The PDK used here is ASAP7 with modified .lib files: the timing, capacitance and power values were changed, while the .lef, .gds and wire RC files are unchanged. All results below are for the modified .lib, and differ from what the original PDK gives.

## src/rtl/hazard_stall_unit_if.sv

```systemverilog
// Pipeline-side bundle of the hazard/stall unit: ID/EX/MEM register fields
// and cache stall inputs in, pipeline-register enables and bubble/branch
// stall controls out. master = pipeline side, slave = hazard_stall_unit.
interface hazard_stall_unit_if;
    logic [4:0] ID_rs1_i;
    logic [4:0] ID_rs2_i;
    logic [6:0] ID_opcode_i;
    logic [4:0] ID_EX_rd_i;
    logic [6:0] ID_EX_opcode_i;
    logic       EX_load_regfile_i;
    logic [4:0] EX_MEM_rd_i;
    logic [6:0] EX_MEM_opcode_i;
    logic       MEM_load_regfile_i;
    logic       imem_stall_i;
    logic       dmem_stall_i;
    logic       load_pc_o;
    logic       load_if_id_o;
    logic       load_id_ex_o;
    logic       load_ex_mem_o;
    logic       load_mem_wb_o;
    logic       ID_HD_controlmux_sel_o;
    logic       stall_br_haz1_o;
    logic       stall_br_haz2_o;

    modport master (
        output ID_rs1_i, ID_rs2_i, ID_opcode_i, ID_EX_rd_i, ID_EX_opcode_i,
               EX_load_regfile_i, EX_MEM_rd_i, EX_MEM_opcode_i,
               MEM_load_regfile_i, imem_stall_i, dmem_stall_i,
        input  load_pc_o, load_if_id_o, load_id_ex_o, load_ex_mem_o,
               load_mem_wb_o, ID_HD_controlmux_sel_o, stall_br_haz1_o,
               stall_br_haz2_o
    );

    modport slave (
        input  ID_rs1_i, ID_rs2_i, ID_opcode_i, ID_EX_rd_i, ID_EX_opcode_i,
               EX_load_regfile_i, EX_MEM_rd_i, EX_MEM_opcode_i,
               MEM_load_regfile_i, imem_stall_i, dmem_stall_i,
        output load_pc_o, load_if_id_o, load_id_ex_o, load_ex_mem_o,
               load_mem_wb_o, ID_HD_controlmux_sel_o, stall_br_haz1_o,
               stall_br_haz2_o
    );
endinterface

```

## src/rtl/hazard_stall_unit.sv

```systemverilog
// Hazard / stall unit: detects load-use and decode-stage branch operand
// hazards, inserts ID/EX bubbles, gates pipeline-register enables and
// freezes the pipeline while either cache stalls.
// Optional build macro HAZARD_PERF_CNT_EN adds three saturating
// performance counters (load-use stalls, branch stalls, freeze cycles).
//
// state | meaning
// RUN   | normal issue; hazards are detected on the ID instruction
// BR1   | second bubble of a load->branch stall; no re-detection
module hazard_stall_unit #(
    parameter int CNT_WIDTH = 32
) (
    input  logic                 clk,
    input  logic                 rst,
    hazard_stall_unit_if.slave   hsu
`ifdef HAZARD_PERF_CNT_EN
    ,
    output logic [CNT_WIDTH-1:0] stalls_lu_o,
    output logic [CNT_WIDTH-1:0] stalls_br_o,
    output logic [CNT_WIDTH-1:0] freeze_cycles_o
`endif
);

    localparam logic [6:0] OP_LUI   = 7'b0110111;
    localparam logic [6:0] OP_AUIPC = 7'b0010111;
    localparam logic [6:0] OP_JAL   = 7'b1101111;
    localparam logic [6:0] OP_JALR  = 7'b1100111;
    localparam logic [6:0] OP_BR    = 7'b1100011;
    localparam logic [6:0] OP_LOAD  = 7'b0000011;
    localparam logic [6:0] OP_STORE = 7'b0100011;
    localparam logic [6:0] OP_REG   = 7'b0110011;

    typedef enum logic {RUN = 1'b0, BR1 = 1'b1} state_t;

    state_t state_q, state_d;

    logic freeze;
    logic uses_rs1, uses_rs2, is_br;
    logic match_ex, match_mem;
    logic lu_haz, br1_haz, br2_haz;
    logic bubble;

    // Hazard detection on the instruction currently in ID
    always_comb begin
        freeze   = hsu.imem_stall_i | hsu.dmem_stall_i;
        uses_rs2 = (hsu.ID_opcode_i == OP_BR) || (hsu.ID_opcode_i == OP_STORE) ||
                   (hsu.ID_opcode_i == OP_REG);
        uses_rs1 = !((hsu.ID_opcode_i == OP_LUI) || (hsu.ID_opcode_i == OP_AUIPC) ||
                     (hsu.ID_opcode_i == OP_JAL));
        is_br    = (hsu.ID_opcode_i == OP_BR) || (hsu.ID_opcode_i == OP_JALR);

        match_ex  = (hsu.ID_EX_rd_i != 5'd0) &&
                    ((uses_rs1 && (hsu.ID_rs1_i == hsu.ID_EX_rd_i)) ||
                     (uses_rs2 && (hsu.ID_rs2_i == hsu.ID_EX_rd_i)));
        match_mem = (hsu.EX_MEM_rd_i != 5'd0) &&
                    ((uses_rs1 && (hsu.ID_rs1_i == hsu.EX_MEM_rd_i)) ||
                     (uses_rs2 && (hsu.ID_rs2_i == hsu.EX_MEM_rd_i)));

        lu_haz  = !is_br && (hsu.ID_EX_opcode_i == OP_LOAD) && match_ex;
        br2_haz =  is_br && (hsu.ID_EX_opcode_i == OP_LOAD) && match_ex;
        // A load still in MEM only blocks a branch; ALU results in MEM are
        // already forwardable into decode.
        br1_haz =  is_br && !br2_haz &&
                   ((hsu.EX_load_regfile_i && match_ex) ||
                    ((hsu.EX_MEM_opcode_i == OP_LOAD) && hsu.MEM_load_regfile_i &&
                     match_mem));
    end

    // State register
    always_ff @(posedge clk or posedge rst) begin
        if (rst) state_q <= RUN;
        else     state_q <= state_d;
    end

    // Next-state logic; a frozen pipeline holds its stall position
    always_comb begin
        state_d = state_q;
        if (!freeze) begin
            case (state_q)
                RUN:     if (br2_haz) state_d = BR1;
                BR1:     state_d = RUN;
                default: state_d = RUN;
            endcase
        end
    end

    // Output logic: bubble decision, then freeze and reset overrides
    always_comb begin
        bubble                     = 1'b0;
        hsu.stall_br_haz1_o        = 1'b0;
        hsu.stall_br_haz2_o        = 1'b0;
        hsu.load_pc_o              = 1'b1;
        hsu.load_if_id_o           = 1'b1;
        hsu.load_id_ex_o           = 1'b1;
        hsu.load_ex_mem_o          = 1'b1;
        hsu.load_mem_wb_o          = 1'b1;
        hsu.ID_HD_controlmux_sel_o = 1'b0;

        case (state_q)
            RUN: begin
                if (br2_haz) begin
                    bubble              = 1'b1;
                    hsu.stall_br_haz2_o = 1'b1;
                end else if (lu_haz || br1_haz) begin
                    bubble              = 1'b1;
                    hsu.stall_br_haz1_o = br1_haz;
                end
            end
            BR1: begin
                bubble              = 1'b1;
                hsu.stall_br_haz1_o = 1'b1;
            end
            default: ;
        endcase

        if (bubble) begin
            hsu.load_pc_o              = 1'b0;
            hsu.load_if_id_o           = 1'b0;
            hsu.ID_HD_controlmux_sel_o = 1'b1;
        end

        // Stall flags survive a freeze so forwarding stays suppressed.
        if (freeze) begin
            hsu.load_pc_o              = 1'b0;
            hsu.load_if_id_o           = 1'b0;
            hsu.load_id_ex_o           = 1'b0;
            hsu.load_ex_mem_o          = 1'b0;
            hsu.load_mem_wb_o          = 1'b0;
            hsu.ID_HD_controlmux_sel_o = 1'b0;
        end

        if (rst) begin
            hsu.load_pc_o              = 1'b0;
            hsu.load_if_id_o           = 1'b0;
            hsu.load_id_ex_o           = 1'b0;
            hsu.load_ex_mem_o          = 1'b0;
            hsu.load_mem_wb_o          = 1'b0;
            hsu.ID_HD_controlmux_sel_o = 1'b0;
            hsu.stall_br_haz1_o        = 1'b0;
            hsu.stall_br_haz2_o        = 1'b0;
        end
    end

`ifdef HAZARD_PERF_CNT_EN
    localparam logic [CNT_WIDTH-1:0] CNT_ONE = {{(CNT_WIDTH-1){1'b0}}, 1'b1};
    localparam logic [CNT_WIDTH-1:0] CNT_MAX = {CNT_WIDTH{1'b1}};

    logic [CNT_WIDTH-1:0] stalls_lu_q, stalls_lu_d;
    logic [CNT_WIDTH-1:0] stalls_br_q, stalls_br_d;
    logic [CNT_WIDTH-1:0] freeze_cycles_q, freeze_cycles_d;
    logic                 inc_lu, inc_br;

    // Saturating event counters; frozen bubbles are not counted as stalls
    always_comb begin
        inc_lu = !freeze && (state_q == RUN) && lu_haz;
        inc_br = !freeze && ((state_q == BR1) || ((state_q == RUN) && (br1_haz || br2_haz)));

        stalls_lu_d     = stalls_lu_q;
        stalls_br_d     = stalls_br_q;
        freeze_cycles_d = freeze_cycles_q;
        if (inc_lu && (stalls_lu_q != CNT_MAX))         stalls_lu_d     = stalls_lu_q + CNT_ONE;
        if (inc_br && (stalls_br_q != CNT_MAX))         stalls_br_d     = stalls_br_q + CNT_ONE;
        if (freeze && (freeze_cycles_q != CNT_MAX))     freeze_cycles_d = freeze_cycles_q + CNT_ONE;
    end

    // Counter registers
    always_ff @(posedge clk or posedge rst) begin
        if (rst) begin
            stalls_lu_q     <= '0;
            stalls_br_q     <= '0;
            freeze_cycles_q <= '0;
        end else begin
            stalls_lu_q     <= stalls_lu_d;
            stalls_br_q     <= stalls_br_d;
            freeze_cycles_q <= freeze_cycles_d;
        end
    end

    assign stalls_lu_o     = stalls_lu_q;
    assign stalls_br_o     = stalls_br_q;
    assign freeze_cycles_o = freeze_cycles_q;
`else
    // Counters compiled out; the width parameter stays so instantiations
    // are identical in both builds.
    if (CNT_WIDTH < 1) begin : g_cnt_width_unused
    end
`endif

endmodule
```

## src/flat_wrapper.sv

```systemverilog
// flat-port wrapper written by rule: the top's interface ports become plain ports
module hazard_stall_unit_flat 
#(
    parameter int CNT_WIDTH = 32
)
  (clk, rst, hsu_ID_rs1_i, hsu_ID_rs2_i, hsu_ID_opcode_i, hsu_ID_EX_rd_i, hsu_ID_EX_opcode_i, hsu_EX_load_regfile_i, hsu_EX_MEM_rd_i, hsu_EX_MEM_opcode_i, hsu_MEM_load_regfile_i, hsu_imem_stall_i, hsu_dmem_stall_i, hsu_load_pc_o, hsu_load_if_id_o, hsu_load_id_ex_o, hsu_load_ex_mem_o, hsu_load_mem_wb_o, hsu_ID_HD_controlmux_sel_o, hsu_stall_br_haz1_o, hsu_stall_br_haz2_o);
  hazard_stall_unit_if hsu_i ();
  input  logic clk;
  input  logic rst;
  input wire logic [$bits(hsu_i.ID_rs1_i)-1:0] hsu_ID_rs1_i;
  input wire logic [$bits(hsu_i.ID_rs2_i)-1:0] hsu_ID_rs2_i;
  input wire logic [$bits(hsu_i.ID_opcode_i)-1:0] hsu_ID_opcode_i;
  input wire logic [$bits(hsu_i.ID_EX_rd_i)-1:0] hsu_ID_EX_rd_i;
  input wire logic [$bits(hsu_i.ID_EX_opcode_i)-1:0] hsu_ID_EX_opcode_i;
  input wire logic [$bits(hsu_i.EX_load_regfile_i)-1:0] hsu_EX_load_regfile_i;
  input wire logic [$bits(hsu_i.EX_MEM_rd_i)-1:0] hsu_EX_MEM_rd_i;
  input wire logic [$bits(hsu_i.EX_MEM_opcode_i)-1:0] hsu_EX_MEM_opcode_i;
  input wire logic [$bits(hsu_i.MEM_load_regfile_i)-1:0] hsu_MEM_load_regfile_i;
  input wire logic [$bits(hsu_i.imem_stall_i)-1:0] hsu_imem_stall_i;
  input wire logic [$bits(hsu_i.dmem_stall_i)-1:0] hsu_dmem_stall_i;
  output wire logic [$bits(hsu_i.load_pc_o)-1:0] hsu_load_pc_o;
  output wire logic [$bits(hsu_i.load_if_id_o)-1:0] hsu_load_if_id_o;
  output wire logic [$bits(hsu_i.load_id_ex_o)-1:0] hsu_load_id_ex_o;
  output wire logic [$bits(hsu_i.load_ex_mem_o)-1:0] hsu_load_ex_mem_o;
  output wire logic [$bits(hsu_i.load_mem_wb_o)-1:0] hsu_load_mem_wb_o;
  output wire logic [$bits(hsu_i.ID_HD_controlmux_sel_o)-1:0] hsu_ID_HD_controlmux_sel_o;
  output wire logic [$bits(hsu_i.stall_br_haz1_o)-1:0] hsu_stall_br_haz1_o;
  output wire logic [$bits(hsu_i.stall_br_haz2_o)-1:0] hsu_stall_br_haz2_o;
  assign hsu_i.ID_rs1_i = hsu_ID_rs1_i;
  assign hsu_i.ID_rs2_i = hsu_ID_rs2_i;
  assign hsu_i.ID_opcode_i = hsu_ID_opcode_i;
  assign hsu_i.ID_EX_rd_i = hsu_ID_EX_rd_i;
  assign hsu_i.ID_EX_opcode_i = hsu_ID_EX_opcode_i;
  assign hsu_i.EX_load_regfile_i = hsu_EX_load_regfile_i;
  assign hsu_i.EX_MEM_rd_i = hsu_EX_MEM_rd_i;
  assign hsu_i.EX_MEM_opcode_i = hsu_EX_MEM_opcode_i;
  assign hsu_i.MEM_load_regfile_i = hsu_MEM_load_regfile_i;
  assign hsu_i.imem_stall_i = hsu_imem_stall_i;
  assign hsu_i.dmem_stall_i = hsu_dmem_stall_i;
  assign hsu_load_pc_o = hsu_i.load_pc_o;
  assign hsu_load_if_id_o = hsu_i.load_if_id_o;
  assign hsu_load_id_ex_o = hsu_i.load_id_ex_o;
  assign hsu_load_ex_mem_o = hsu_i.load_ex_mem_o;
  assign hsu_load_mem_wb_o = hsu_i.load_mem_wb_o;
  assign hsu_ID_HD_controlmux_sel_o = hsu_i.ID_HD_controlmux_sel_o;
  assign hsu_stall_br_haz1_o = hsu_i.stall_br_haz1_o;
  assign hsu_stall_br_haz2_o = hsu_i.stall_br_haz2_o;
  hazard_stall_unit #(.CNT_WIDTH(CNT_WIDTH)) u_core (.clk(clk), .rst(rst), .hsu(hsu_i));
endmodule
```

## config.mk

```make
export PLATFORM = asap7
export DESIGN_NAME = hazard_stall_unit_flat
export DESIGN_NICKNAME = d
export VERILOG_FILES = /design/src/rtl/hazard_stall_unit_if.sv /design/src/rtl/hazard_stall_unit.sv /design/src/flat_wrapper.sv
export SDC_FILE = /design/constraint.sdc
export NUM_CORES = 1
export LEC_CHECK = 0
export BC_NLDM_LIB_FILES = /design/modified/asap7sc7p5t_AO_RVT_FF_nldm_211120.lib /design/modified/asap7sc7p5t_INVBUF_RVT_FF_nldm_220122.lib /design/modified/asap7sc7p5t_OA_RVT_FF_nldm_211120.lib /design/modified/asap7sc7p5t_SIMPLE_RVT_FF_nldm_211120.lib /design/modified/asap7sc7p5t_SEQ_RVT_FF_nldm_220123.lib
export BUFFER_PORTS_ARGS = -buffer_cell BUFx2_ASAP7_75t_R
export CAP_MARGIN = 20
export CORE_ASPECT_RATIO = 1.2
export CORE_UTILIZATION = 42
export CORNER = BC
export CTS_CLUSTER_SIZE = 25
export DETAILED_ROUTE_END_ITERATION = 10
export GPL_TIMING_DRIVEN = 0
export PLACE_DENSITY = 0.85
export SLEW_MARGIN = 0
export SYNTH_ARGS = -nofsm -noshare
export SYNTH_HDL_FRONTEND = slang
export SYNTH_SLANG_ARGS = --single-unit
```

## constraint.sdc

```tcl
# times in ps, capacitances in fF
create_clock -name clk -period 180 [get_ports clk]
set_clock_uncertainty 5 [all_clocks]
set_input_delay 27 -clock clk [delete_from_list [all_inputs] [get_ports clk]]
set_output_delay 27 -clock clk [all_outputs]
set_load 2 [all_outputs]
```

## asap7_excerpts/config.mk

```make
# From asap7/config.mk (excerpt)
# A value set with ?= is a default, which the design's own settings replace.
export DONT_USE_CELLS          = *x1p*_ASAP7* *xp*_ASAP7*
export DONT_USE_CELLS          += SDF* ICG*
export IO_PLACER_H             ?= M4
export IO_PLACER_V             ?= M5
export MIN_ROUTING_LAYER       ?= M2
export MIN_CLK_ROUTING_LAYER   ?= M4
export MAX_ROUTING_LAYER       ?= M7
```

## asap7_excerpts/tech.lef

```lef
# From asap7/lef/asap7_tech_1x_201209.lef (excerpt)
LAYER M2
  TYPE ROUTING ;
  DIRECTION HORIZONTAL ;
  WIDTH 0.018 ;
  PITCH 0.045 0.036 ;
END M2
LAYER M3
  TYPE ROUTING ;
  DIRECTION VERTICAL ;
  PITCH 0.036 ;
  WIDTH 0.018 ;
END M3
LAYER M4
  TYPE ROUTING ;
  DIRECTION HORIZONTAL ;
  PITCH 0.048 ;
  WIDTH 0.024 ;
END M4
LAYER M5
  TYPE ROUTING ;
  DIRECTION VERTICAL ;
  PITCH 0.048 ;
  WIDTH 0.024 ;
END M5
LAYER M6
  TYPE ROUTING ;
  DIRECTION HORIZONTAL ;
  PITCH 0.064 ;
  WIDTH 0.032 ;
END M6
LAYER M7
  TYPE ROUTING ;
  DIRECTION VERTICAL ;
  PITCH 0.064 ;
  WIDTH 0.032 ;
  TYPE ROUTING ;
  DIRECTION VERTICAL ;
END M7
# From asap7/lef/asap7sc7p5t_28_R_1x_220121a.lef (excerpt)
SITE asap7sc7p5t
  CLASS CORE ;
  SIZE 0.054 BY 0.270 ;
END asap7sc7p5t
```

## asap7_excerpts/setRC.tcl

```tcl
# From asap7/setRC.tcl (excerpt)
# kohm/um and fF/um, for estimates until the routed wires are extracted.
set_layer_rc -layer M2 -resistance 4.62311E-02 -capacitance 1.84542E-01
set_layer_rc -layer M3 -resistance 3.63251E-02 -capacitance 1.53955E-01
set_layer_rc -layer M4 -resistance 2.03083E-02 -capacitance 1.89434E-01
set_layer_rc -layer M5 -resistance 1.93005E-02 -capacitance 1.71593E-01
set_layer_rc -layer M6 -resistance 1.18619E-02 -capacitance 1.76146E-01
set_layer_rc -layer M7 -resistance 1.25311E-02 -capacitance 1.47030E-01
set_wire_rc -signal -resistance 3.23151E-02 -capacitance 1.73323E-01
set_wire_rc -clock -resistance 5.13971E-02 -capacitance 1.44549E-01
```

## asap7_excerpts/modified/cells.lib

```liberty
/* modified .lib: these are not the original PDK's values */
/* An excerpt, not the whole library; the values are the modified ones that the flow read. It holds,
   for a selection of cell families, the type with the most instances after synthesis of the first
   run. It also covers part of the worst setup path after layout of the first run. Some of that
   path's arcs have their delay table, with only the index points near the path's slews and loads.
   Of an arc's conditions, only those that set its delay on the path are kept. The other tables are
   samples, cut to their first index points. Units and nominal conditions, the same in each file,
   are given once. Other cells, attributes and tables are omitted. */
/* /design/modified/asap7sc7p5t_AO_RVT_FF_nldm_211120.lib (modified) */
library (asap7sc7p5t_AO_RVT_FF_nldm_211120) {
  delay_model : table_lookup;
  capacitive_load_unit (1,ff);
  leakage_power_unit : "1pW";
  time_unit : "1ps";
  voltage_unit : "1V";
  input_threshold_pct_fall : 50;
  input_threshold_pct_rise : 50;
  nom_voltage : 0.77;
  output_threshold_pct_fall : 50;
  output_threshold_pct_rise : 50;
  slew_lower_threshold_pct_fall : 10;
  slew_lower_threshold_pct_rise : 10;
  slew_upper_threshold_pct_fall : 90;
  slew_upper_threshold_pct_rise : 90;
  lu_table_template (delay_template_7x7_x1) {
    variable_1 : input_net_transition;
    variable_2 : total_output_net_capacitance;
  }
  cell (AO32x2_ASAP7_75t_R) {
    area : 0.13122;
    leakage_power () {
      value : 61.348;
    }
    pin (Y) {
      direction : output;
      function : "(A1 * A2 * A3) + (B1 * B2)";
      timing () {
        related_pin : "B2";
        timing_sense : positive_unate;
        timing_type : combinational;
        when : "(A1 * A2 * !A3 * B1)";
        cell_fall (delay_template_7x7_x1) {
          index_1 ("5, 10");
          index_2 ("1.44, 2.88");
          values ( \
            "23.121, 25.703", \
            "24.3865, 26.9673" \
          );
        }
      }
    }
    pin (A1) {
      direction : input;
      capacitance : 0.539445;
    }
    pin (A2) {
      direction : input;
      capacitance : 0.450762;
    }
    pin (A3) {
      direction : input;
      capacitance : 0.496526;
    }
    pin (B1) {
      direction : input;
      capacitance : 0.467865;
    }
    pin (B2) {
      direction : input;
      capacitance : 0.425886;
    }
  }
}
/* /design/modified/asap7sc7p5t_INVBUF_RVT_FF_nldm_220122.lib (modified) */
library (asap7sc7p5t_INVBUF_RVT_FF_nldm_211120) {
  lu_table_template (delay_template_7x7_x1) {
    variable_1 : input_net_transition;
    variable_2 : total_output_net_capacitance;
  }
  cell (BUFx12f_ASAP7_75t_R) {
    area : 0.26244;
    pin (Y) {
      direction : output;
      function : "A";
      timing () {
        related_pin : "A";
        timing_sense : positive_unate;
        timing_type : combinational;
        cell_rise (delay_template_7x7_x1) {
          index_1 ("5, 10");
          index_2 ("5.76, 11.52");
          values ( \
            "11.7695, 13.6289", \
            "13.2901, 15.1454" \
          );
        }
      }
    }
    pin (A) {
      direction : input;
      capacitance : 2.91396;
    }
  }
  cell (BUFx2_ASAP7_75t_R) {
    area : 0.0729;
    leakage_power () {
      value : 49.5778;
    }
    pin (Y) {
      direction : output;
      function : "A";
    }
    pin (A) {
      direction : input;
      capacitance : 0.646287;
    }
  }
  cell (BUFx3_ASAP7_75t_R) {
    area : 0.08748;
    pin (Y) {
      direction : output;
      function : "A";
      timing () {
        related_pin : "A";
        timing_sense : positive_unate;
        timing_type : combinational;
        cell_fall (delay_template_7x7_x1) {
          index_1 ("5, 10");
          index_2 ("1.44, 2.88");
          values ( \
            "12.1753, 13.7857", \
            "13.7892, 15.4008" \
          );
        }
      }
    }
    pin (A) {
      direction : input;
      capacitance : 0.776735;
    }
  }
  cell (INVx1_ASAP7_75t_R) {
    area : 0.04374;
    leakage_power () {
      value : 25.7668;
    }
    pin (Y) {
      direction : output;
      function : "!A";
      timing () {
        related_pin : "A";
        timing_sense : negative_unate;
        timing_type : combinational;
        cell_rise (delay_template_7x7_x1) {
          index_1 ("5, 10, 20");
          index_2 ("0.72, 1.44");
          values ( \
            "5.14806, 7.10554", \
            "6.61307, 8.77241", \
            "8.68634, 11.5546" \
          );
        }
      }
    }
    pin (A) {
      direction : input;
      capacitance : 0.834134;
    }
  }
}
/* /design/modified/asap7sc7p5t_OA_RVT_FF_nldm_211120.lib (modified) */
library (asap7sc7p5t_OA_RVT_FF_nldm_211120) {
  lu_table_template (delay_template_7x7_x1) {
    variable_1 : input_net_transition;
    variable_2 : total_output_net_capacitance;
  }
  cell (OA33x2_ASAP7_75t_R) {
    area : 0.1458;
    leakage_power () {
      value : 66.3612;
    }
    pin (Y) {
      direction : output;
      function : "(A1 * B1) + (A1 * B2) + (A1 * B3) + (A2 * B1) + (A2 * B2) + (A2 * B3) + (A3 * B1) + (A3 * B2) + (A3 * B3)";
      timing () {
        related_pin : "A1";
        timing_sense : positive_unate;
        timing_type : combinational;
        cell_rise (delay_template_7x7_x1) {
          index_1 ("5, 10");
          index_2 ("1.44, 2.88");
          values ( \
            "15.0397, 17.0593", \
            "15.8268, 17.8459" \
          );
        }
      }
    }
    pin (A1) {
      direction : input;
      capacitance : 0.526463;
    }
    pin (A2) {
      direction : input;
      capacitance : 0.49996;
    }
    pin (A3) {
      direction : input;
      capacitance : 0.558323;
    }
    pin (B1) {
      direction : input;
      capacitance : 0.557682;
    }
    pin (B2) {
      direction : input;
      capacitance : 0.540005;
    }
    pin (B3) {
      direction : input;
      capacitance : 0.590484;
    }
  }
}
/* /design/modified/asap7sc7p5t_SIMPLE_RVT_FF_nldm_211120.lib (modified) */
library (asap7sc7p5t_SIMPLE_RVT_FF_nldm_250407) {
  lu_table_template (delay_template_7x7) {
    variable_1 : input_net_transition;
    variable_2 : total_output_net_capacitance;
  }
  power_lut_template (power_template_7x7) {
    variable_1 : input_transition_time;
    variable_2 : total_output_net_capacitance;
  }
  cell (AND2x2_ASAP7_75t_R) {
    area : 0.08748;
    cell_leakage_power : 77.6811;
    leakage_power () {
      value : 77.6811;
    }
    pin (Y) {
      direction : output;
      function : "(A * B)";
      internal_power () {
        related_pin : "B";
        rise_power (power_template_7x7) {
          index_1 ("5, 10, 20");
          index_2 ("1.44, 2.88");
          values ( \
            "0.531276, 0.549017", \
            "0.523243, 0.53875", \
            "0.513133, 0.522725" \
          );
        }
      }
    }
    pin (A) {
      direction : input;
      capacitance : 0.689943;
    }
    pin (B) {
      direction : input;
      capacitance : 0.703953;
    }
  }
  cell (AND3x1_ASAP7_75t_R) {
    area : 0.08748;
    pin (Y) {
      direction : output;
      function : "(A * B * C)";
      timing () {
        related_pin : "A";
        timing_sense : positive_unate;
        timing_type : combinational;
        cell_fall (delay_template_7x7) {
          index_1 ("5, 10, 20");
          index_2 ("0.72, 1.44");
          values ( \
            "5.95329, 7.06498", \
            "6.88327, 7.99455", \
            "8.28049, 9.43225" \
          );
        }
      }
    }
    pin (A) {
      direction : input;
      capacitance : 0.797053;
    }
    pin (B) {
      direction : input;
      capacitance : 0.747185;
    }
    pin (C) {
      direction : input;
      capacitance : 0.787409;
    }
  }
  cell (NAND3x1_ASAP7_75t_R) {
    area : 0.16038;
    cell_leakage_power : 64.4062;
    leakage_power () {
      value : 64.4062;
    }
    pin (Y) {
      direction : output;
      function : "(!A) + (!B) + (!C)";
      timing () {
        related_pin : "A";
        timing_sense : negative_unate;
        timing_type : combinational;
        cell_rise (delay_template_7x7) {
          index_1 ("5, 10, 20");
          index_2 ("0.72, 1.44, 2.88");
          values ( \
            "4.63425, 6.03638, 8.68816", \
            "5.67384, 7.0423, 9.69618", \
            "7.27474, 9.01348, 11.836" \
          );
        }
      }
      internal_power () {
        related_pin : "C";
        rise_power (power_template_7x7) {
          index_1 ("5, 10");
          index_2 ("0.72, 1.44");
          values ( \
            "1.54363, 1.54661", \
            "1.51911, 1.52188" \
          );
        }
      }
    }
    pin (A) {
      direction : input;
      capacitance : 1.56275;
    }
    pin (B) {
      direction : input;
      capacitance : 1.52016;
    }
    pin (C) {
      direction : input;
      capacitance : 1.46675;
    }
  }
  cell (NOR2x1_ASAP7_75t_R) {
    area : 0.08748;
    cell_leakage_power : 33.9459;
    leakage_power () {
      value : 33.9459;
    }
    pin (Y) {
      direction : output;
      function : "(!A * !B)";
      timing () {
        related_pin : "A";
        timing_sense : negative_unate;
        timing_type : combinational;
        cell_rise (delay_template_7x7) {
          index_1 ("5, 10, 20");
          index_2 ("0.72, 1.44, 2.88");
          values ( \
            "3.91273, 5.00209, 7.13275", \
            "4.61554, 5.73967, 7.88099", \
            "5.52098, 6.86126, 9.24061" \
          );
        }
      }
    }
    pin (A) {
      direction : input;
      capacitance : 1.07855;
    }
    pin (B) {
      direction : input;
      capacitance : 1.09315;
    }
  }
  cell (OR5x1_ASAP7_75t_R) {
    area : 0.11664;
    cell_leakage_power : 28.4358;
    leakage_power () {
      value : 28.4358;
    }
    pin (Y) {
      direction : output;
      function : "(A) + (B) + (C) + (D) + (E)";
      timing () {
        related_pin : "A";
        timing_sense : positive_unate;
        timing_type : combinational;
        cell_rise (delay_template_7x7) {
          index_1 ("5, 10");
          index_2 ("0.72, 1.44");
          values ( \
            "8.8645, 10.4483", \
            "9.98777, 11.5713" \
          );
        }
      }
    }
    pin (A) {
      direction : input;
      capacitance : 0.629747;
    }
    pin (B) {
      direction : input;
      capacitance : 0.579951;
    }
    pin (C) {
      direction : input;
      capacitance : 0.577726;
    }
    pin (D) {
      direction : input;
      capacitance : 0.578177;
    }
    pin (E) {
      direction : input;
      capacitance : 0.62343;
    }
  }
  cell (TIEHIx1_ASAP7_75t_R) {
    area : 0.04374;
    cell_leakage_power : 0.423775;
    leakage_power () {
      value : 0.423775;
    }
    pin (H) {
      direction : output;
      function : "1";
    }
  }
  cell (XNOR2x2_ASAP7_75t_R) {
    area : 0.16038;
    cell_leakage_power : 67.9206;
    leakage_power () {
      value : 67.9206;
    }
    pin (Y) {
      direction : output;
      function : "(A * B) + (!A * !B)";
      timing () {
        related_pin : "B";
        timing_sense : negative_unate;
        timing_type : combinational;
        when : "!A";
        cell_fall (delay_template_7x7) {
          index_1 ("5, 10, 20");
          index_2 ("1.44, 2.88, 5.76");
          values ( \
            "13.7536, 15.2066, 17.5872", \
            "14.4257, 15.8758, 18.2561", \
            "15.4954, 16.9463, 19.3319" \
          );
        }
      }
      internal_power () {
        related_pin : "B";
        rise_power (power_template_7x7) {
          index_1 ("5, 10, 20");
          index_2 ("1.44, 2.88, 5.76");
          values ( \
            "1.14032, 1.15832, 1.17359", \
            "1.12943, 1.14635, 1.16255", \
            "1.12282, 1.14008, 1.15644" \
          );
        }
      }
    }
    pin (A) {
      direction : input;
      capacitance : 1.16882;
    }
    pin (B) {
      direction : input;
      capacitance : 1.09549;
    }
  }
}
/* /design/modified/asap7sc7p5t_SEQ_RVT_FF_nldm_220123.lib (modified) */
library (asap7sc7p5t_SEQ_RVT_FF_nldm_220123) {
  lu_table_template (delay_template_7x7) {
    variable_1 : input_net_transition;
    variable_2 : total_output_net_capacitance;
  }
  cell (DFFASRHQNx1_ASAP7_75t_R) {
    area : 0.37908;
    leakage_power () {
      value : 129.656;
    }
    pin (QN) {
      direction : output;
      function : "IQN";
      timing () {
        related_pin : "CLK";
        timing_sense : non_unate;
        timing_type : rising_edge;
        cell_rise (delay_template_7x7) {
          index_1 ("5, 10, 20");
          index_2 ("0.72, 1.44");
          values ( \
            "24.0135, 26.3093", \
            "24.9984, 27.3007", \
            "26.7584, 29.061" \
          );
        }
      }
    }
    pin (CLK) {
      direction : input;
      capacitance : 0.588688;
    }
    pin (D) {
      direction : input;
      capacitance : 0.729412;
    }
    pin (RESETN) {
      direction : input;
      capacitance : 0.939404;
    }
    pin (SETN) {
      direction : input;
      capacitance : 1.36242;
    }
    ff (IQN,IQNN) {
      clear : "!SETN";
      clocked_on : "CLK";
      next_state : "!D";
      preset : "!RESETN";
    }
  }
}
```

The following results are with the modified .lib, not the original.
=== Yosys cells after proc, flatten, opt, wreduce, memory -nomap -nowiden ===
Index checks and enable logic that the tools add are counted.

* Register bits after elaboration: 1
* Input bits: 47
* Logic and storage cells: 64

* Equality and inequality tests: 13
* Multiplexer cells: 19
* Bitwise gates (word level): 2
* Reduce and logical (&&, ||, !) cells: 29

{| class="wikitable"
|+ Operator list
! cell !! count
|-
| == test 7 x 6 -> 1 bit (second input constant) || 3
|-
| == test 7 bit (second input constant) || 3
|-
| == test 5 bit || 4
|-
| 2-to-1 mux 1 bit || 16
|-
| logical AND 1 bit || 15
|-
| == test 7 x 2 -> 1 bit (second input constant) || 2
|-
| nonzero test 5 bit || 2
|-
| logical OR 1 bit || 9
|-
| == test 7 x 5 -> 1 bit (second input constant) || 1
|-
| one-hot mux 1 bit (2 select lines) || 3
|-
| zero test 1 bit || 3
|-
| inverter 1 bit || 1
|-
| bitwise OR 1 bit || 1
|}

=== Longest topological paths before layout ===
Gate-level depths: netlist of the first run.

* Depth after elaboration: 18
* Mapped depth: 7

=== Worst setup path before layout of the first run ===
No wires, ideal clock.

* Kind: input port to output port
* Start point: input hsu_ID_opcode_i[6]
* End point: output hsu_load_pc_o
* Arrival: 139.8 ps
* Required time: 148.0 ps
* Path slack: 8.2 ps
* Cell stages on the path: 7
* Buffers on the path: 1
* Cells stage by stage: AOI21x1 -> AND5x2 -> AND4x1 -> AO32x1 -> AO22x2 -> AOI211x1 -> BUFx2

* Word-level cells in the longest chain between the ends: 18

{| class="wikitable"
|+ Ends and longest elaborated chain
! what !! line !! source
|-
| from (decl) || flat_wrapper.sv:12 || <nowiki>input wire logic [$bits(hsu_i.ID_opcode_i)-1:0] hsu_ID_opcode_i;</nowiki>
|-
| == test 7 x 6 -> 1 bit / == test 7 x 5 -> 1 bit (equally long branches) || hazard_stall_unit.sv:48 || <nowiki>uses_rs1 = !((hsu.ID_opcode_i == OP_LUI) || (hsu.ID_opcode_i == OP_AUIPC) ||</nowiki>
|-
| logical OR 1 bit (2 in series) || hazard_stall_unit.sv:48 ||
|-
| zero test 1 bit || hazard_stall_unit.sv:48 ||
|-
| logical AND 1 bit || hazard_stall_unit.sv:53 || <nowiki>((uses_rs1 && (hsu.ID_rs1_i == hsu.ID_EX_rd_i)) ||</nowiki>
|-
| logical OR 1 bit || hazard_stall_unit.sv:53 ||
|-
| logical AND 1 bit || hazard_stall_unit.sv:52 || <nowiki>match_ex = (hsu.ID_EX_rd_i != 5'd0) &&</nowiki>
|-
| logical AND 1 bit || hazard_stall_unit.sv:60 || <nowiki>br2_haz = is_br && (hsu.ID_EX_opcode_i == OP_LOAD) && match_ex;</nowiki>
|-
| zero test 1 bit || hazard_stall_unit.sv:63 || <nowiki>br1_haz = is_br && !br2_haz &&</nowiki>
|-
| logical AND 1 bit (2 in series) || hazard_stall_unit.sv:63 ||
|-
| logical OR 1 bit || hazard_stall_unit.sv:104 || <nowiki>end else if (lu_haz || br1_haz) begin</nowiki>
|-
| 2-to-1 mux 1 bit || hazard_stall_unit.sv:104 ||
|-
| 2-to-1 mux 1 bit * || hazard_stall_unit.sv:101 || <nowiki>if (br2_haz) begin</nowiki>
|-
| one-hot mux 1 bit (2 select lines) * || hazard_stall_unit.sv:99 || <nowiki>case (state_q)</nowiki>
|-
| 2-to-1 mux 1 bit * (3 in series) || -- ||
|-
| to (decl) || flat_wrapper.sv:21 || <nowiki>output wire logic [$bits(hsu_i.load_pc_o)-1:0] hsu_load_pc_o;</nowiki>
|}

Every way passes the cells marked *; elsewhere a longest branch is shown, timed or not.

=== Worst setup path in the final report of the first run ===
* Start point: input hsu_ID_EX_rd_i[2]
* End point: output hsu_ID_HD_controlmux_sel_o

* Word-level cells in the longest chain between the ends: 15

{| class="wikitable"
|+ Ends and longest elaborated chain
! what !! line !! source
|-
| from (decl) || flat_wrapper.sv:13 || <nowiki>input wire logic [$bits(hsu_i.ID_EX_rd_i)-1:0] hsu_ID_EX_rd_i;</nowiki>
|-
| == test 5 bit, on equally long branches || hazard_stall_unit.sv:53, hazard_stall_unit.sv:54 ||
|-
| logical AND 1 bit, on equally long branches || hazard_stall_unit.sv:53, hazard_stall_unit.sv:54 ||
|-
| logical OR 1 bit || hazard_stall_unit.sv:53 ||
|-
| logical AND 1 bit * || hazard_stall_unit.sv:52 ||
|-
| logical AND 1 bit || hazard_stall_unit.sv:60 ||
|-
| zero test 1 bit || hazard_stall_unit.sv:63 ||
|-
| logical AND 1 bit (2 in series) || hazard_stall_unit.sv:63 ||
|-
| logical OR 1 bit || hazard_stall_unit.sv:104 ||
|-
| 2-to-1 mux 1 bit || hazard_stall_unit.sv:104 ||
|-
| 2-to-1 mux 1 bit * || hazard_stall_unit.sv:101 ||
|-
| one-hot mux 1 bit (2 select lines) * || hazard_stall_unit.sv:99 ||
|-
| 2-to-1 mux 1 bit * || hazard_stall_unit.sv:116 || <nowiki>if (bubble) begin</nowiki>
|-
| 2-to-1 mux 1 bit * || hazard_stall_unit.sv:123 || <nowiki>if (freeze) begin</nowiki>
|-
| 2-to-1 mux 1 bit * || hazard_stall_unit.sv:132 || <nowiki>if (rst) begin</nowiki>
|-
| to (decl) || flat_wrapper.sv:26 || <nowiki>output wire logic [$bits(hsu_i.ID_HD_controlmux_sel_o)-1:0] hsu_ID_HD_controlmux_sel_o;</nowiki>
|}

Marked as above.

=== The excerpt's cells in the synthesized netlist of the first run ===
{| class="wikitable"
|+ Cells by type
! cell !! count !! area of all instances (µm²)
|-
| XNOR2x2 || 20 || 3.208
|-
| AND2x2 || 5 || 0.437
|-
| AND3x1 || 5 || 0.437
|-
| INVx1 || 5 || 0.219
|-
| NAND3x1 || 4 || 0.642
|-
| NOR2x1 || 3 || 0.262
|-
| BUFx2 || 3 || 0.219
|-
| AO32x2 || 2 || 0.262
|-
| OR5x1 || 2 || 0.233
|-
| DFFASRHQNx1 || 1 || 0.379
|-
| OA33x2 || 1 || 0.146
|-
| TIEHIx1 || 1 || 0.044
|-
| other types (16) || 25 || 3.018
|-
| all cells || 77 || 9.506
|}

=== Slew, load and delay along the final worst setup path of the first run ===
Loads are pin plus wire capacitance. Wire resistance can move a delay away from a plain table lookup.

* Kind: input port to output port
* Arrival at the input port: 27.0 ps

{| class="wikitable"
|+ Arcs
! cell !! arc !! edge in and out !! wire delay to the input (ps) !! input transition (ps) !! fanout !! load capacitance (fF) !! cell delay (ps) !! arrival at the output (ps)
|-
| BUFx12f || A -> Y || rise -> rise || 0.3 || 0.9 || 3 || 3.20 || 9.7 || 37.0
|-
| XNOR2x2 || B -> Y || rise -> fall || 0.3 || 5.5 || 1 || 1.36 || 13.7 || 50.9
|-
| AND3x4 || C -> Y || fall -> fall || 0.1 || 4.7 || 2 || 2.24 || 11.2 || 62.2
|-
| AND3x1 || A -> Y || fall -> fall || 0.2 || 4.8 || 1 || 0.67 || 5.8 || 68.3
|-
| AO32x1 || B2 -> Y || fall -> fall || 0.1 || 3.4 || 2 || 1.71 || 21.0 || 89.4
|-
| AO22x2 || A1 -> Y || fall -> fall || 0.2 || 12.2 || 3 || 2.33 || 20.0 || 109.6
|-
| AO32x2 || B2 -> Y || fall -> fall || 0.3 || 9.6 || 1 || 0.86 || 23.2 || 133.1
|-
| BUFx3 || A -> Y || fall -> fall || 0.1 || 7.9 || 1 || 2.26 || 13.9 || 147.1
|}

* Arrival: 147.4 ps
* Required time: 148.0 ps
* Path slack: 0.6 ps

The following results are with the modified .lib, not the original.
==> impl_results.md, run 1 <==
- Outcome: finished clean
- DRT iter0 DRCs: 23
- Register bit total from synthesis: 1
- Worst Setup SP: hsu_ID_EX_rd_i[2]
- Vias in the first global route: 1064
- Fin crit share: 0.997
- Final Max Slew Viols: 0
- Largest registers: u_core.state_q (1)
- Post-Synthesis Cell Area: 9.51 sq um
- F_max: ~5600 MHz
- Setup_tns: 0 ps
- Most frequent cells in the layout: 42 x BUFx2, 20 x XNOR2x2, 8 x BUFx3
- Slowest CP cell: AO32x2
- Maximum vdd drop: 1.86 mV
- Minimum clock period: 179 ps
- Final setup vio count: 0
- N_diodes: 0
- Top Ports: 55
- Adder-cell area share of the yosys netlist: 0
- Layout net count: around 180
- Lkg Pwr: roughly 6.3 nW
- Crit path DAT: 147 ps
- Site Rows: 19
- GRT overflow: 0
- PnR Total Power: 0.105 mW
- DRC Markers: 0
- Gpl congestion: 0.485
- Worst-margin pin slew: 29.1 ps
- Req. time, crit path: 148 ps
- Syn_nets: 124
- Sequential fraction of the synthesis area: 0.0399
- Most common cell after layout, fill and taps aside: BUFx2
- Total power per unit cell area: 6600 nW/um^2
- Final Hold Fails: 0
- Worst Path Max Fanout: 3
- Biggest area consumer among synthesized cells: XNOR2x2
- Post-synth top area share: 0.337
- Crit path capture type: output port
- Synth warnings: 1
- Drt wl/cell: 1.60 um
- Hold buffer count at cts: 0
- Critical path launch point type: input port
- WL final: roughly 280 um
- XOR/XNOR share of the synthesized area: 0.337
- Die Span Y: between 7 and 8 um
- Post-Syn Area per Cell: approximately 0.12 sq um
- Worst path max stage delay: 23 ps
- Final Util: 0.730
- Reg2Reg Depth: 2
- Layout area overhead: 67.9%
- Core Area: 21.9 sq um
- Max FFs per register: 1
- Compound-Gate Fraction of Synth Area: 0.160
- Die width: 6.34 um
- IO buf count: 54
- Simple-gate share of the synthesized area: 0.399
- Largest family of logic cells by synthesized area: simple AND/OR/NAND/NOR gates
- Critical R2R Launch: u_core.state_q$_DFFE_PP0N_
- Die area: ~46 sq um
- Syn Inst Count: between 70 and 80
- Final hold slack: about 36 ps
- Fraction of final layout cells sized beyond drive strength 1: 0.709
- Min-delay worst type: in -> async
- Synth top area cells: XNOR2x2 34%, NAND3x1 6.7%, AND2x2 4.6%, AND3x1 4.6%, AND4x1 4.3%
- Post-DP HPWL: 242 um
- RSZ-0062 raised after global routing: yes
- Max_cap viols: 0
- Initial core utilization: 0.434
- Biggest register: u_core.state_q
- Clk Latency, worst-skew pair: about 0.040 ps
- Via count: roughly 1000
- CP Cell Sequence: BUFx12f, XNOR2x2, AND3x4, AND3x1, AO32x1, AO22x2, AO32x2, BUFx3
- Largest net degree at the start of global routing: 7
- Clk pin slew, worst setup/hold paths: 0.1 ps
- Rel. slew slack: 0.909
- First-pass GRT wire length: 429 um
- Netlist cell types: 28
- Tot GR Track Use: 0.0698
- Drt first pass iters: 2
- Vias/cell: 5.74
- ANT nets after route: 0
- Setup Crit Path Kind: in -> out
## cells by family (layout without fill, tap and decap cells)
family	count (synthesis)	in the layout
buf+inv	10	67
compound gates	11	11
simple gates	34	34
flops	1	1
other cells	1	1
xor+xnor	20	20
## where the power goes
group,leakage (nW),internal (mW),switching (mW)
Sequential,0.0674,0.00424,0.000000129
Clock,0,0,0
Combinational,6.21,0.0632,0.0379
Total,6.28,0.0674,0.0379
## through the flow
step | instances | instance area (sq um) | worst slack [ps]
after floorplan | 77 | 9.51 | 8.17
after global placement | 169 | 14.6 | -20.4
after detailed placement | 169 | 14.6 | -22.0
after CTS | 170 | 15.2 | 0.244
after global routing | 172 | 16.0 | -1.22
final | 172 | 16.0 | 0.628
## worst max-delay path, delay by kind of cell
family	cells	cell delay (ps)
AO/OA/AOI/OAI	3	64
XOR/XNOR	1	14
buffers and inverters	2	24
AND/OR/NAND/NOR	2	17
## area by class of cell
class / instances / area (sq um)
inverters: 7 / 0.408
multi-input cells: 65 / 8.63
plain buffers: 2 / 0.146
flip-flops and latches: 1 / 0.379
well taps: 38 / 1.11
tie cells: 1 / 0.0437
fillers: 121 / 5.92
repair buffers: 58 / 5.25
## repair_timing
item,CTS,global route
setup endpoints to repair,4,4
gates resized for setup,24,15
pin swaps,7,10
setup buffers,2,2
## synth_stat cells
master,number
AND2x2,5
AND3x1,5
AND4x1,4
AND4x2,1
AND5x1,3
AND5x2,1
AO21x1,1
AO22x2,1
AO31x2,1
AO32x1,2
AO32x2,2
AOI211x1,1
AOI21x1,1
BUFx2,3
DFFASRHQNx1,1
INVx1,5
INVx2,1
INVx3,1
NAND2x1,4
NAND3x1,4
NOR2x1,3
NOR3x1,1
OA33x2,1
OAI21x1,1
OR4x1,1
OR5x1,2
TIEHIx1,1
XNOR2x2,20
## path summary, 6_finish.rpt
path | endpoint | slack [ps]
setup / recovery | hsu_ID_HD_controlmux_sel_o | 0.6
hold / removal | u_core.state_q$_DFFE_PP0N_ | 36
setup reg to reg | u_core.state_q$_DFFE_PP0N_ | 107
hold reg to reg | u_core.state_q$_DFFE_PP0N_ | 39
max in group asynchronous | u_core.state_q$_DFFE_PP0N_ | 129
min in group clk | u_core.state_q$_DFFE_PP0N_ | 39
## routing by layer
| layer | wire length (um) | GRT usage | vias up |
|---|---|---|---|
| M1 | - | - | 398 |
| M2 | 87 | 0.126 | 493 |
| M3 | 141 | 0.159 | 69 |
| M4 | 24 | 0.0217 | 27 |
| M5 | 22 | 0.0318 | 0 |
| M6 | 0 | 0 | 0 |
| M7 | 0 | 0 | - |
(Power assumes the default switching activity.)
==> run 2: changes to the inputs <==
Settings changed: PLACE_DENSITY 0.85 to 0.81.
The following results are with the modified .lib, not the original.
==> impl_results.md, run 2 (synthesis gave the netlist of run 1 again) <==
- Top Ports: 55
- GRT overflow: 0
- Fin crit share: 1.00
- Setup_tns: -0.111 ps
- Layout net count: 183
- Initial core utilization: 0.434
- Req. time, crit path: 148 ps
- DRT iter0 DRCs: 34
- ANT nets after route: 0
- Total power per unit cell area: 6570 nW/um^2
- Core Area: 21.9 sq um
- Site Rows: 19
- Final Max Slew Viols: 0
- Post-route setup slack: -0.111 ps
- Biggest register: u_core.state_q
- Final Hold Fails: 0
- Most common cell after layout, fill and taps aside: BUFx2
- Worst-margin pin slew: 29.2 ps
- Most frequent cells in the layout: 42 x BUFx2, 20 x XNOR2x2, 8 x BUFx3
- Clk pin slew, worst setup/hold paths: 0.1 ps
- Failing checks: setup timing
- Final hold slack: 36.2 ps
- First-pass GRT wire length: 420 um
- Worst Path Max Fanout: 3
- Drt first pass iters: 3
- Via count: 948
- Die Span Y: 7.21 um
- Tot GR Track Use: 0.0686
- Clk Latency, worst-skew pair: ~0.04 ps
- RSZ-0062 raised after global routing: yes
- Minimum clock period: 180 ps
- Die width: 6.34 um
- Rel. slew slack: 0.909
- Outcome: complete, but fails checks
- Layout area overhead: 69.2%
- Crit path capture type: output port
- Largest net degree at the start of global routing: 7
- Min-delay worst type: in -> async
- Die area: 45.7 sq um
- Gpl congestion: between 0.5 and 0.6
- Lkg Pwr: 6.35 nW
- Crit path DAT: roughly 150 ps
- Max FFs per register: 1
- Largest registers: u_core.state_q (1)
- N_diodes: 0
- Fraction of final layout cells sized beyond drive strength 1: 0.709
- WL final: approximately 260 um
- Vias in the first global route: 1070
- IO buf count: 54
- Critical path launch point type: input port
- Max_cap viols: 0
- F_max: 5550 MHz
- Maximum vdd drop: 1.63 mV
- DRC Markers: 0
- Final setup vio count: 1
- Vias/cell: 5.51
- Hold buffer count at cts: 0
- Drt wl/cell: roughly 1.5 um
- Fillers: 128
- Post-DP HPWL: 228 um
- Setup Crit Path Kind: in -> out
run 2: cell types whose count changed in the layout (fill, tap and decap cells not counted):
| cell | before | now |
|---|---|---|
| BUFx6f | 6 | 5 |
| BUFx12f | 2 | 3 |
run 2: cell type report:
class                      count  area, sq um  share of cell area
buffer                         2        0.146             0.00907
sequential                     1        0.379              0.0236
tie                            1       0.0437             0.00272
inverter                       7        0.408              0.0254
timing repair buffer          58         5.37               0.334
multi-input combinational     65         8.63               0.537
tap                           38         1.11              0.0689
run 2: worst max-delay path: stages:
cell,delay [ps]
BUFx12f,10
XNOR2x2,14
AND3x4,11
AND3x1,6
AO32x1,21
AO22x2,20
AO32x2,24
BUFx3,14
run 2: metrics by stage:
stage	cell area [sq um]	util	instances	setup WS, ps	power (mW)
detailed placement	14.6	0.665	169	-21.5	0.0914
finish	16.1	0.735	172	-0.111	0.106
global placement	14.6	0.665	169	-20.9	0.0904
floorplan	9.51	-	77	8.17	0.0516
global route	16.1	0.735	172	-2.42	0.109
CTS	15.2	0.694	170	0.249	0.0970
run 2: path summary, 6_finish.rpt:
| check | startpoint | endpoint | slack [ps] | cells past startpoint |
|---|---|---|---|---|
| max in group asynchronous | rst | u_core.state_q$_DFFE_PP0N_ | 129 | 2 |
| min in group clk | u_core.state_q$_DFFE_PP0N_ | u_core.state_q$_DFFE_PP0N_ | 39 | 2 |
| hold / removal | rst | u_core.state_q$_DFFE_PP0N_ | 36 | 2 |
| setup / recovery | hsu_ID_EX_rd_i[1] | hsu_stall_br_haz1_o | -0.1 | 8 |
| setup reg to reg | u_core.state_q$_DFFE_PP0N_ | u_core.state_q$_DFFE_PP0N_ | 107 | 2 |
| hold reg to reg | u_core.state_q$_DFFE_PP0N_ | u_core.state_q$_DFFE_PP0N_ | 39 | 2 |
run 2: power by group:
part	total [mW]	switching, mW	leakage (nW)	internal, mW
registers	0.00424	0.000000122	0.0674	0.00424
logic	0.101	0.0372	6.28	0.0643
clock network	0	0	0	0
run 2: routing by layer:
metal | GRT usage | vias to the layer above | share of wire | wire (um)
M1 | - | 398 | - | -
M2 | 0.120 | 457 | 0.30 | 78
M5 | 0.0395 | 0 | 0.12 | 31
M7 | 0 | - | 0 | 0
M6 | 0 | 0 | 0 | 0
M3 | 0.150 | 67 | 0.48 | 123
M4 | 0.0244 | 26 | 0.093 | 24
run 2: timing repair:
action | CTS | global route
endpoints found under the setup margin | 4 | 4
resized for setup | 23 | 17
pin swaps | 6 | 10
endpoints found under the hold margin | 0 | 0
setup buffers | 2 | 2
